[config.mk]
export PLATFORM = ihp-sg13g2
export DESIGN_NAME = seq_unsigned_divider
export DESIGN_NICKNAME = d
export VERILOG_FILES = /design/src/rtl/seq_unsigned_divider.sv
export SDC_FILE = /design/constraint.sdc
export NUM_CORES = 1
export LEC_CHECK = 0
export ABC_AREA = 1
export BUFFER_PORTS_ARGS = -buffer_cell sg13g2_buf_2
export CAP_MARGIN = 20
export CORE_MARGIN = 25
export CORE_UTILIZATION = 40
export DETAILED_ROUTE_END_ITERATION = 10
export GPL_ROUTABILITY_DRIVEN = 0
export PLACE_DENSITY = 0.59
export SLEW_MARGIN = 20
export SYNTH_ARGS = -nofsm -noshare
export SYNTH_HDL_FRONTEND = slang
export SYNTH_SLANG_ARGS = --single-unit
[constraint.sdc]
create_clock -name clk -period 1.76 [get_ports clk]
set_input_delay 0.264 -clock clk [delete_from_list [all_inputs] [get_ports clk]]
set_output_delay 0.264 -clock clk [all_outputs]
set_load 0.01 [all_outputs]
[src/rtl/seq_unsigned_divider.sv]
// rtl/seq_unsigned_divider.sv - multi-cycle radix-2 restoring unsigned divider
//
// Computes quotient = dividend / divisor and remainder = dividend % divisor,
// one quotient bit per clock, with valid/ready handshakes on both sides.
// Results are registered and held until consumed, and stay held after hand-off.
//
// Optional feature macro: SEQ_DIV_FASTPATH_EN
//   When defined, dividend < divisor and divisor == 1 skip the iterative
//   path and complete in one cycle. Results are identical either way.
//
// Ports:
//   clk          system clock, rising edge
//   rst          synchronous active-high reset
//   in_valid     operands valid
//   in_ready     divider idle and able to accept operands
//   dividend     unsigned dividend, WIDTH bits
//   divisor      unsigned divisor, WIDTH bits
//   out_valid    quotient/remainder/div_by_zero valid
//   out_ready    consumer accepts the result
//   quotient     unsigned quotient, WIDTH bits (all ones on divide-by-zero)
//   remainder    unsigned remainder, WIDTH bits (dividend on divide-by-zero)
//   div_by_zero  result came from a zero divisor
//   busy         high whenever not idle

module seq_unsigned_divider #(
  parameter int WIDTH = 8,
  parameter int CNT_W = $clog2(WIDTH + 1)
) (
  input  logic             clk,
  input  logic             rst,
  input  logic             in_valid,
  output logic             in_ready,
  input  logic [WIDTH-1:0] dividend,
  input  logic [WIDTH-1:0] divisor,
  output logic             out_valid,
  input  logic             out_ready,
  output logic [WIDTH-1:0] quotient,
  output logic [WIDTH-1:0] remainder,
  output logic             div_by_zero,
  output logic             busy
);

  localparam logic [1:0] ST_IDLE = 2'd0;
  localparam logic [1:0] ST_CALC = 2'd1;
  localparam logic [1:0] ST_DONE = 2'd2;

  logic [1:0]       state_q;
  logic [WIDTH-1:0] a_q;      // dividend shifting out, quotient bits shifting in
  logic [WIDTH-1:0] b_q;      // latched divisor
  logic [WIDTH-1:0] r_q;      // partial remainder
  logic [CNT_W-1:0] cnt_q;
  logic [WIDTH-1:0] quot_q;
  logic [WIDTH-1:0] rem_q;
  logic             dbz_q;

  logic [WIDTH:0]   r_shift;
  logic [WIDTH+1:0] trial;
  logic             trial_neg;
  logic [WIDTH-1:0] r_next;
  logic [WIDTH-1:0] a_next;
  logic             fast_hit;

  // One restoring step. The shifted remainder can reach 2*B-1, so it needs
  // WIDTH+1 bits, and one more bit above that gives an unambiguous sign for
  // the trial subtraction even at dividend = all ones, divisor = 1.
  always_comb begin
    r_shift   = {r_q, a_q[WIDTH-1]};
    trial     = {1'b0, r_shift} - {2'b00, b_q};
    trial_neg = trial[WIDTH+1];
    r_next    = trial_neg ? r_shift[WIDTH-1:0] : trial[WIDTH-1:0];
    a_next    = {a_q[WIDTH-2:0], ~trial_neg};
  end

  always_comb begin
`ifdef SEQ_DIV_FASTPATH_EN
    fast_hit = (divisor != '0) && ((dividend < divisor) || (divisor == WIDTH'(1)));
`else
    fast_hit = 1'b0;
`endif
  end

  always_ff @(posedge clk) begin
    if (rst) begin
      state_q <= ST_IDLE;
      a_q     <= '0;
      b_q     <= '0;
      r_q     <= '0;
      cnt_q   <= '0;
      quot_q  <= '0;
      rem_q   <= '0;
      dbz_q   <= 1'b0;
    end else begin
      case (state_q)
        ST_IDLE: begin
          if (in_valid) begin
            a_q <= dividend;
            b_q <= divisor;
            r_q <= '0;
            if (divisor == '0) begin
              quot_q  <= '1;
              rem_q   <= dividend;
              dbz_q   <= 1'b1;
              state_q <= ST_DONE;
            end else if (fast_hit) begin
              // divisor == 1 with dividend == 0 also satisfies dividend < divisor;
              // both branches agree on 0/0 there.
              quot_q  <= (divisor == WIDTH'(1)) ? dividend : '0;
              rem_q   <= (divisor == WIDTH'(1)) ? '0 : dividend;
              dbz_q   <= 1'b0;
              state_q <= ST_DONE;
            end else begin
              cnt_q   <= CNT_W'(WIDTH);
              state_q <= ST_CALC;
            end
          end
        end
        ST_CALC: begin
          a_q   <= a_next;
          r_q   <= r_next;
          cnt_q <= cnt_q - CNT_W'(1);
          if (cnt_q == CNT_W'(1)) begin
            quot_q  <= a_next;
            rem_q   <= r_next;
            dbz_q   <= 1'b0;
            state_q <= ST_DONE;
          end
        end
        ST_DONE: begin
          if (out_ready) begin
            state_q <= ST_IDLE;
          end
        end
        default: state_q <= ST_IDLE;
      endcase
    end
  end

  assign in_ready    = (state_q == ST_IDLE);
  assign out_valid   = (state_q == ST_DONE);
  assign busy        = (state_q != ST_IDLE);
  assign quotient    = quot_q;
  assign remainder   = rem_q;
  assign div_by_zero = dbz_q;

endmodule

After elaboration in Yosys (flattened, before gate mapping)
Index checks and enable logic that the tools add are counted.
- logic and storage cells: 53
- memory bits (read-only): 0
- memories: 0
- output and inout port bits: 20
- bits of input ports: 20
- RAM bits: 0
- latch bits: 0
- bits in registers: 47
- reduce and logical (&&, ||, !) cells: 9
- $add $sub $neg: 2
- shift-type cells: 0
- mux-type cells: 25
- magnitude comparators: 0
- $mul: 0
- bitwise logic cells: 1
- eq/ne operators: 8
- divide/modulo/power cells: 0
- operators with widths (cell ; number):
    $mux 8 ; 9
    $pmux 8 s2 ; 4
    $sub 9x8->10 ; 1
    $logic_not 8->1 ; 1
    $mux 2 ; 4
    $mux 4 ; 2
    $pmux 4 s2 ; 1
    $ne 2x2->1 const B ; 3
    $pmux 2 s3 ; 1
    $reduce_and 3->1 ; 2
    $eq 4x1->1 const B ; 1
    $ne 2x1->1 const B ; 2
    $reduce_and 2->1 ; 2
    $reduce_and 4->1 ; 1
    $reduce_bool 2->1 ; 2
    $sub 4x1->4 const B ; 1
    $mux 1 ; 3
    $eq 2x1->1 const B ; 1
    $eq 2x2->1 const B ; 1
    $logic_not 2->1 ; 1
    $pmux 1 s2 ; 1
    $not 1->1 ; 1

Depth between registers and ports, before layout
Gate-level depths: netlist of run 1.
- depth in word-level cells: 4
- depth in mapped cells: 18
- gate-level depth less buffers: 18

Worst setup path before layout of run 1
Ideal clock, no wire load.
- path kind: register to register
- start point: register b_q[0]
- end point: register r_q[2]
- buffers on the path: 0
- clock period less this slack: 1.360 ns
- cell stages (with the launch flop): 19
- arrival: 1.238 ns
- setup time: 0.122 ns
- data required time: 1.638 ns
- setup slack: 0.400 ns
- path through: dfrbpq_1 > inv_2 > nor2_2 > o21ai_1 > nand2_1 > nand2_2 > nand2_2 > nand2_2 > nand2_2 > nand2_2 > nand2_2 > nand3_1 > nand3_1 > nand2_2 > nor2_2 > nand2_1 > o21ai_1 > nor2b_1 > nor2_1
- longest elaborated chain between the ends: 3
- ends and longest elaborated chain (what ; line ; source):
    from (decl) ; 49 ; logic [WIDTH-1:0] b_q;
    from (signal assigned) ; 97 ; b_q <= divisor;
    $sub 9x8->10 ; 68 ; trial = {1'b0, r_shift} - {2'b00, b_q};
    $mux 8 ; 70 ; r_next = trial_neg ? r_shift[WIDTH-1:0] : trial[WIDTH-1:0];
    $pmux 8 s2 ; 93 ; case (state_q)
    to (signal assigned) ; 119 ; r_q <= r_next;
    to (decl) ; 50 ; logic [WIDTH-1:0] r_q;
Every way passes these cells.
A chain may end at the register's enable or synchronous reset.

Worst setup path after layout of run 1
- start point: register b_q[0]
- end point: register r_q[5]
Same word-level chain as after synthesis.

==> run_results.csv, run 1 <==
group,metric,value,unit
timing,slew_headroom,89.0,%
cells_and_area,final_util,49.8,%
cts,cts-htree-levels,3,
die,pin_count,40,
routing,routed_wl,8.56,mm
routing,ant_nets,0,
global_routing,grt.total_usage,5.05,%
routing,avgViaCountPerCell,5.27,
status,status,"completed",
die,dieArea,24300,um^2
synth,yosysMostFrequentCell,"dfrbpq_1",
global_routing,grt_pass1_vias,2148,
routing,routedLengthmetal2,4.68,mm
cells_and_area,final_net_count,420,
worst_setup_path,reg2reg_depth,20,
timing,finalCriticalPeriod,1.60,ns
routing,metal4_length,64,um
worst_setup_path,reg2reg_from,"b_q[0]",
place,dp.cells,386,
routing,wire_per_inst,21.4,um
synth,synth-seq-area-share,51.5,%
global_routing,antenna_found_initial,0,
timing,maxSlewViolCount,0,
cts,clk_path_buf_depth,2,
place,dp_hpwl,6.96,mm
synth,synthCells,295,
worst_setup_path,crit_fanout,8,
hold_path,min_from,"rst",
power,ir_drop,5.36,mV
worst_setup_path,worstSetupPathType,"reg -> reg",
synth,syn_area,4470,um^2
worst_setup_path,r2r-end,"r_q[5]",
worst_setup_path,crit_path_start_kind,"flip-flop",
timing,hold_viol_final,0,
worst_setup_path,end_kind,"flip-flop",
synth,ys_top_cells_by_count,"dfrbpq_1 (47), nor2_1 (37), o21ai_1 (36)",
synth,ys.flop_type,"dfrbpq_1",
synth,synth_top_cell_by_area,"dfrbpq_1",
cts,numCtsBuffers,9,
hold_path,min_to,"state_q[0]",
cells_and_area,antenna_cells,0,
routing,drc,0,
synth,synthTopCellsByArea,"dfrbpq_1 (51%), o21ai_1 (7.3%), a21oi_1 (6.7%), nor2_1 (6.0%), nand2_1 (5.5%)",
routing,dr.pass1.iters,4,
timing,rsz0062_at_grt,"no",
global_routing,grt_pass1_wl,13.6,mm
cts,cts-root-buf,"buf_4",
synth,synth.distinct_cells,24,
timing,fin_crit_sh,91.2,%
die,coreArea,10700,um^2
timing,max_clock_freq,623,MHz
routing,via_count,2104,
synth,yosys_warnings,1,
die,initial_core_util,41.7,%
cts,cts_tree,"built",
place,portBuffers,39,
power,power.density,598,nW/um^2
die,row_count,27,
worst_setup_path,r2r_setup_slack,0.16,ns
power,leakagePower,349,nW
timing,tns,0,ns
global_routing,overflow,0,
routing,drt_first_iter_violations,85,
routing,wl_metal3,3.81,mm
die,die_h,156,um
cells_and_area,layoutNonFillerInstCount,399,
global_routing,grt_max_degree,9,
cts,insertion_delay,0.23,ns
die,nWellTaps,0,
worst_setup_path,cp.required,1.87,ns
die,die_x,156,um
cells_and_area,drive_above_1_share,16.5,%
timing,worstMarginPinSlew,0.276,ns
timing,drv_fanout,0,
synth,synth_top_area_share,51.5,%
worst_setup_path,arrival,1.71,ns
cts,path_clk_slew,0.05,ns
job,drv_cap,0,
cells_and_area,synthToLayoutAreaGrowth,19.5,%
synth,syn_area_per_cell,15.2,um^2
power,report.power.total,3.20,mW
synth,ys_seq_elements,47,
hold_path,hold_depth,2,
timing,finalSetupViolations,0,
cts,cts.sinks,47,
timing,clock-skew-final,0.00273,ns
hold_path,hold_path.class,"in -> reg",
[worst max-delay path, stage by stage (launching register included)]
cell,delay (ns)
dfrbpq_1,0.21
inv_2,0.05
nor2_2,0.07
o21ai_1,0.10
nand2_1,0.06
nand2_2,0.06
nand2_2,0.04
nand2_2,0.06
nand2_2,0.04
nand2_2,0.06
nand2_2,0.04
nand3_1,0.09
nand3_1,0.07
nand2_2,0.09
nor2_2,0.09
buf_8,0.09
buf_1,0.06
nand2_1,0.04
o21ai_1,0.06
nor2b_1,0.06
nor2_1,0.05
[cell families (layout without fill, tap and decap cells)]
kind of cell | count (synthesis) | after routing | share of synthesized area, %
xor+xnor | 13 | 13 | 4.22
buf+inv | 34 | 92 | 5.64
compound gates | 72 | 72 | 14.9
simple gates | 128 | 128 | 23.6
other cells | 1 | 47 | 0.162
flops | 47 | 47 | 51.5
[sequential cells by signal, indices dropped and copies added, names as in the netlist]
| signal | flops |
|---|---|
| a_q | 8 |
| b_q | 8 |
| cnt_q | 4 |
| div_by_zero | 1 |
| quotient | 8 |
| r_q | 8 |
| remainder | 8 |
| state_q | 2 |
[cell type report]
class / instances / area [um^2]
Multi-Input combinational cell: 213 / 1920
Clock inverter: 1 / 5.44
Sequential cell: 47 / 2300
Inverter: 22 / 127
Tie cell: 47 / 341
Clock buffer: 9 / 131
Fill cell: 684 / 5380
Timing Repair Buffer: 60 / 524
[report_power, final]
part | internal [mW] | switching (mW)
sequential | 1.76 | 0.0985
combinational | 0.365 | 0.543
clock | 0.190 | 0.234
total | 2.32 | 0.876
[layout by cell type, fill, tap and decap left out]
cell type  instances
a221oi_1           2
nand2_2            9
dfrbpq_1          47
a21o_1             1
o21ai_1           36
buf_1             19
inv_2              4
and2_1             1
buf_2             40
nor2_1            37
buf_4              9
nor3_1            15
xnor2_1           10
nand2b_1           4
nand2_1           33
nor2_2             3
inv_1             19
buf_8              1
nor2b_1           20
nand3_1            4
nor4_1             2
a21oi_1           33
xor2_1             3
tiehi             47
[routing by layer]
layer	share of wire (%)	vias to the layer above	global-route usage (%)
Metal5	0	-	0
Metal1	-	1163	-
Metal2	55	923	12.7
Metal3	45	18	8.04
Metal4	0.75	0	0
[timing repair]
action | in CTS | in global routing
endpoints found under the setup margin | 0 | 9
setup buffers | 0 | 3
resized for setup | 0 | 1
hold buffers | 0 | 0
[per-stage QoR]
step                      hold WS, ns  worst slack, ns  instance area (um^2)
after floorplan                 0.276            0.400                  4810
after global placement          0.296            0.194                  5170
after detailed placement        0.291            0.146                  5170
after CTS                       0.211            0.126                  5310
after global routing            0.203          0.00450                  5350
final                           0.215            0.155                  5350
[worst max-delay path by stage]
stage | from | endpoint | slack, ns | cells after the start
after detailed placement | b_q[0] | remainder[3] | 0.15 | 18
final | b_q[0] | r_q[5] | 0.16 | 20
after global routing | r_q[0] | remainder[3] | 0.004 | 16
after CTS | b_q[0] | remainder[3] | 0.13 | 18
after global placement | b_q[0] | r_q[2] | 0.19 | 18
after floorplan | b_q[0] | r_q[2] | 0.40 | 18
Note: power is estimated with default switching activity, not from simulation.
==> run 2, diff against run 1 <==
Settings changed: ABC_AREA 1 to default, PLACE_DENSITY 0.59 to 0.58, SKIP_CTS_REPAIR_TIMING from default to 1.
==> run 2 against run 1 <==
  * Register-to-register slack hardly changed
  * Clock-buffer cell count stayed put
  * Routed wire length is 19% higher
  * Clock skew is 0.0033 ns higher
  * Die area is 9.2% higher
  * Largest power group unchanged
  * Sequential power is 13% lower
==> run_results.csv, run 2 <==
group,metric,value,unit
die,nWellTaps,0,
die,pin_count,40,
cells_and_area,n_fill_cell,787,
place,dp_slack,0.111,ns
die,dieArea,26500,um^2
timing,worstMarginPinSlew,0.345,ns
routing,routedLengthmetal2,5.13,mm
routing,via_count,2625,
power,report.power.total,2.49,mW
synth,ys_top_cells_by_count,"nand2_1 (57), dfrbpq_1 (47), o21ai_1 (32)",
cts,clk_path_buf_depth,2,
synth,synth_top_area_share,45.3,%
global_routing,antenna_found_initial,0,
synth,synthCells,352,
hold_path,hold_depth,3,
routing,dr.pass1.iters,4,
timing,layout_setup_ws,0.161,ns
cts,cts_tree,"built",
worst_setup_path,critPathMaxStageDelay,0.27,ns
cells_and_area,antenna_cells,0,
synth,synthTopCellsByArea,"dfrbpq_1 (45%), nand2_1 (8.1%), o21ai_1 (5.7%), a21oi_1 (5.0%), a221oi_1 (4.6%)",
cells_and_area,layout_commonest_cell,"nand2_1",
routing,routed_wl,10.2,mm
timing,finalSetupViolations,0,
global_routing,overflow,0,
global_routing,grt_max_degree,9,
cells_and_area,final_net_count,479,
timing,rsz0062_at_grt,"no",
cts,path_clk_slew,0.05,ns
routing,wire_per_inst,22.2,um
timing,hold_viol_final,0,
cells_and_area,regArea,2300,um^2
worst_setup_path,worstPathBufferInverterCount,1,
place,portBuffers,39,
routing,drt_first_iter_violations,168,
timing,finalCriticalPeriod,1.60,ns
place,placed_area,5830,um^2
routing,drc,0,
power,ir_drop,5.28,mV
global_routing,grt_pass1_wl,16.5,mm
cells_and_area,multi_input_area,2530,um^2
cts,cts-root-buf,"buf_4",
cells_and_area,final_cell_mix,"nand2_1 (57), dfrbpq_1 (47), tiehi (47)",
worst_setup_path,path_cells,"nand2b_1 > a221oi_1 > or3_1 > buf_1 > and4_1 > nor4_1 > nor3_1 > o21ai_1",
synth,synth.distinct_cells,32,
timing,clock-skew-final,0.00600,ns
hold_path,hold_path.class,"in -> reg",
die,die_x,163,um
cells_and_area,stdcell_area,5970,um^2
cts,cts.sinks,47,
die,initial_core_util,41.5,%
synth,syn_area,5080,um^2
timing,drv_fanout,0,
cts,insertion_delay,0.23,ns
synth,synth-seq-area-share,45.3,%
job,drv_cap,0,
place,dp.cells,448,
routing,metal4_length,215,um
die,die_h,163,um
synth,synth_top_cell_by_area,"dfrbpq_1",
global_routing,grt.total_usage,5.48,%
synth,ys_seq_elements,47,
die,row_count,29,
worst_setup_path,reg2reg_depth,8,
cts,numCtsBuffers,9,
timing,tns,0,ns
cells_and_area,drive_above_1_share,12.0,%
worst_setup_path,arrival,1.71,ns
status,status,"completed",
timing,slew_headroom,86.2,%
synth,yosys_warnings,1,
place,dp_hpwl,8.18,mm
worst_setup_path,worstSetupPathType,"reg -> reg",
worst_setup_path,cp.required,1.87,ns
worst_setup_path,crit_family,"simple AND/OR/NAND/NOR gates",
power,leakagePower,405,nW
routing,wl_metal3,4.82,mm
worst_setup_path,end_kind,"flip-flop",
global_routing,grt_pass1_vias,2742,
synth,ys.flop_type,"dfrbpq_1",
worst_setup_path,crit_cells,8,
power,power.density,417,nW/um^2
cells_and_area,synthToLayoutAreaGrowth,17.3,%
die,coreArea,12300,um^2
worst_setup_path,worst_path_max_delay_cell,"a221oi_1",
synth,syn_area_per_cell,14.4,um^2
worst_setup_path,crit_fanout,6,
cells_and_area,layoutNonFillerInstCount,458,
timing,maxSlewViolCount,0,
timing,fin_crit_sh,90.9,%
worst_setup_path,crit_path_start_kind,"flip-flop",
synth,yosysMostFrequentCell,"nand2_1",
timing,max_clock_freq,625,MHz
cts,cts-htree-levels,3,
routing,avgViaCountPerCell,5.73,
routing,ant_nets,0,
[run 2: worst reg2reg max path, delay by kind of cell, from the launching register on]
family                 cells  stage delay [ns]
buffers and inverters      1             0.13
DFF                        1             0.24
AOI/OAI and AO/OA          2             0.38
and+or+nand+nor            5             0.72
[run 2: final timing paths]
| check | start | end | slack (ns) |
|---|---|---|---|
| worst max-delay path | r_q[0] | r_q[6] | 0.16 |
| worst min-delay path | divisor[1] | b_q[1] | 0.21 |
| worst max register to register | r_q[0] | r_q[6] | 0.16 |
| worst min register to register | quotient[0] | quotient[0] | 0.31 |
[run 2: layer usage]
layer   share of wire, %  up-vias  global-route usage [%]
Metal1                 -     1418                       -
Metal4               2.1        0                       0
Metal3                47       39                    9.46
Metal5                 0        -                       0
Metal2                50     1168                    12.8
[run 2: logic make-up (layout without fill, tap and decap cells)]
group	after synthesis	after routing	synth area share, %
compound gates	85	85	17.4
xor+xnor	10	10	2.86
buf+inv	35	95	4.78
flops	47	47	45.3
mux	1	1	0.357
other cells	1	47	0.143
simple gates	173	173	29.2
[run 2: per-stage QoR]
stage / util (%) / hold WS [ns]
5_1_grt: 48.7 / 0.181
2_1_floorplan: - / 0.285
4_1_cts: 48.7 / 0.190
3_5_place_dp: 47.6 / 0.299
6_report: 48.7 / 0.207
3_3_place_gp: 47.6 / 0.292
[run 2: power by group]
| part | switching [mW] | internal [mW] |
|---|---|---|
| clock | 0.235 | 0.190 |
| sequential | 0.0475 | 1.57 |
| combinational | 0.266 | 0.182 |
| total | 0.549 | 1.94 |
[run 2: cell type report]
class | count | share of cell area, %
inverters | 19 | 1.73
clock buffers | 9 | 2.19
flip-flops and latches | 47 | 38.6
repair buffers | 66 | 9.25
clock inverters | 1 | 0.0912
tie cells | 47 | 5.72
multi-input cells | 269 | 42.4
==> run 3, diff against run 2 <==
Settings changed: CORE_MARGIN 25 to 18.
Clock period 1.76 ns to 2 ns, I/O delays scaled along.
==> run 3 against run 2 <==
  * Core utilization is 0.81 points lower
  * First-iteration DRC count is 11% lower
  * Combinational power is 15% lower
  * Sequential share of layout area is 0.49 points higher
  * Clock-buffer cell count stayed put
  * Cell count is 2.2% lower
  * Largest cell class unchanged
  * Critical path depth is 1 lower
==> run_results.csv, run 3 (synthesized netlist as in run 2, its figures left out) <==
group,metric,value,unit
global_routing,antenna_found_initial,0,
place,dp_hpwl,7.80,mm
cts,clk_path_buf_depth,2,
cells_and_area,stdcell_area,5890,um^2
cts,insertion_delay,0.23,ns
routing,ant_nets,0,
die,row_count,29,
timing,slew_headroom,84.4,%
worst_setup_path,r2r_setup_slack,0.38,ns
routing,wire_per_inst,22.0,um
global_routing,grt.total_usage,6.39,%
place,portBuffers,39,
cts,cts_tree,"built",
timing,layout_setup_ws,0.379,ns
die,die_h,149,um
power,ir_drop,7.14,mV
cts,cts.sinks,47,
cells_and_area,layoutNonFillerInstCount,448,
hold_path,hold_depth,2,
worst_setup_path,end_kind,"flip-flop",
cts,path_clk_slew,0.05,ns
die,nWellTaps,0,
global_routing,grt_pass1_vias,2692,
timing,fin_crit_sh,81.0,%
worst_setup_path,crit_fanout,7,
status,status,"completed",
routing,dr.pass1.iters,4,
routing,via_count,2557,
worst_setup_path,worstSetupPathType,"reg -> reg",
timing,holdWs,0.242,ns
timing,maxSlewViolCount,0,
place,placed_area,5760,um^2
global_routing,overflow,0,
routing,routed_wl,9.85,mm
global_routing,grt_max_degree,9,
cells_and_area,final_util,47.8,%
cells_and_area,synthToLayoutAreaGrowth,15.9,%
cells_and_area,layout_commonest_cell,"nand2_1",
timing,drv_fanout,0,
power,report.power.total,2.18,mW
worst_setup_path,cp.required,2.10,ns
timing,worstMarginPinSlew,0.392,ns
routing,drt_first_iter_violations,149,
hold_path,hold_path.class,"in -> reg",
die,dieArea,22100,um^2
power,leakagePower,418,nW
die,pin_count,40,
timing,rsz0062_at_grt,"no",
die,initial_core_util,41.3,%
place,dp_slack,0.325,ns
job,drv_cap,0,
cts,cts-root-buf,"buf_4",
cts,numCtsBuffers,9,
routing,avgViaCountPerCell,5.71,
cts,cts-htree-levels,3,
worst_setup_path,reg2reg_depth,7,
cells_and_area,final_net_count,469,
timing,tns,0,ns
timing,finalSetupViolations,0,
die,coreArea,12300,um^2
timing,max_clock_freq,617,MHz
cells_and_area,antenna_cells,0,
routing,drc,0,
power,power.density,371,nW/um^2
timing,hold_viol_final,0,
cells_and_area,final_cell_mix,"nand2_1 (57), dfrbpq_1 (47), tiehi (47)",
global_routing,grt_pass1_wl,16.0,mm
worst_setup_path,arrival,1.72,ns
timing,clock-skew-final,0.00710,ns
die,die_x,149,um
timing,finalCriticalPeriod,1.62,ns
place,dp.cells,438,
worst_setup_path,crit_path_start_kind,"flip-flop",
cells_and_area,drive_above_1_share,12.1,%
==> run 3: layout make-up <==
type	count	area (um^2)
Clock buffer	9	131
Clock inverter	1	5.44
Fill cell	758	6420
Inverter	19	103
Multi-Input combinational cell	269	2530
Sequential cell	47	2300
Tie cell	47	341
Timing Repair Buffer	56	477
==> run 3: final timing paths <==
| check | from | to |
|---|---|---|
| hold reg to reg | quotient[0] | quotient[0] |
| setup reg to reg | r_q[0] | remainder[5] |
| setup / recovery | r_q[0] | remainder[5] |
| hold / removal | rst | div_by_zero |
==> run 3: where the power goes <==
group	internal [mW]	total, mW	switching [mW]
logic	0.154	0.383	0.229
registers	1.38	1.42	0.0453
clock network	0.167	0.378	0.210
total	1.70	2.18	0.484
==> run 3: layer usage <==
| layer | wire length (um) | global-route usage [%] |
|---|---|---|
| Metal4 | 84 | 0 |
| Metal2 | 5150 | 14.9 |
| Metal5 | 0 | 0 |
| Metal3 | 4610 | 11.0 |
==> run 3: critical path, stage by stage (launching register included) <==
cell	delay [ns]
dfrbpq_1	0.24
nand2b_1	0.10
a221oi_1	0.28
or3_1	0.23
nand2_1	0.10
a221oi_1	0.19
mux2_1	0.22
a221oi_1	0.13
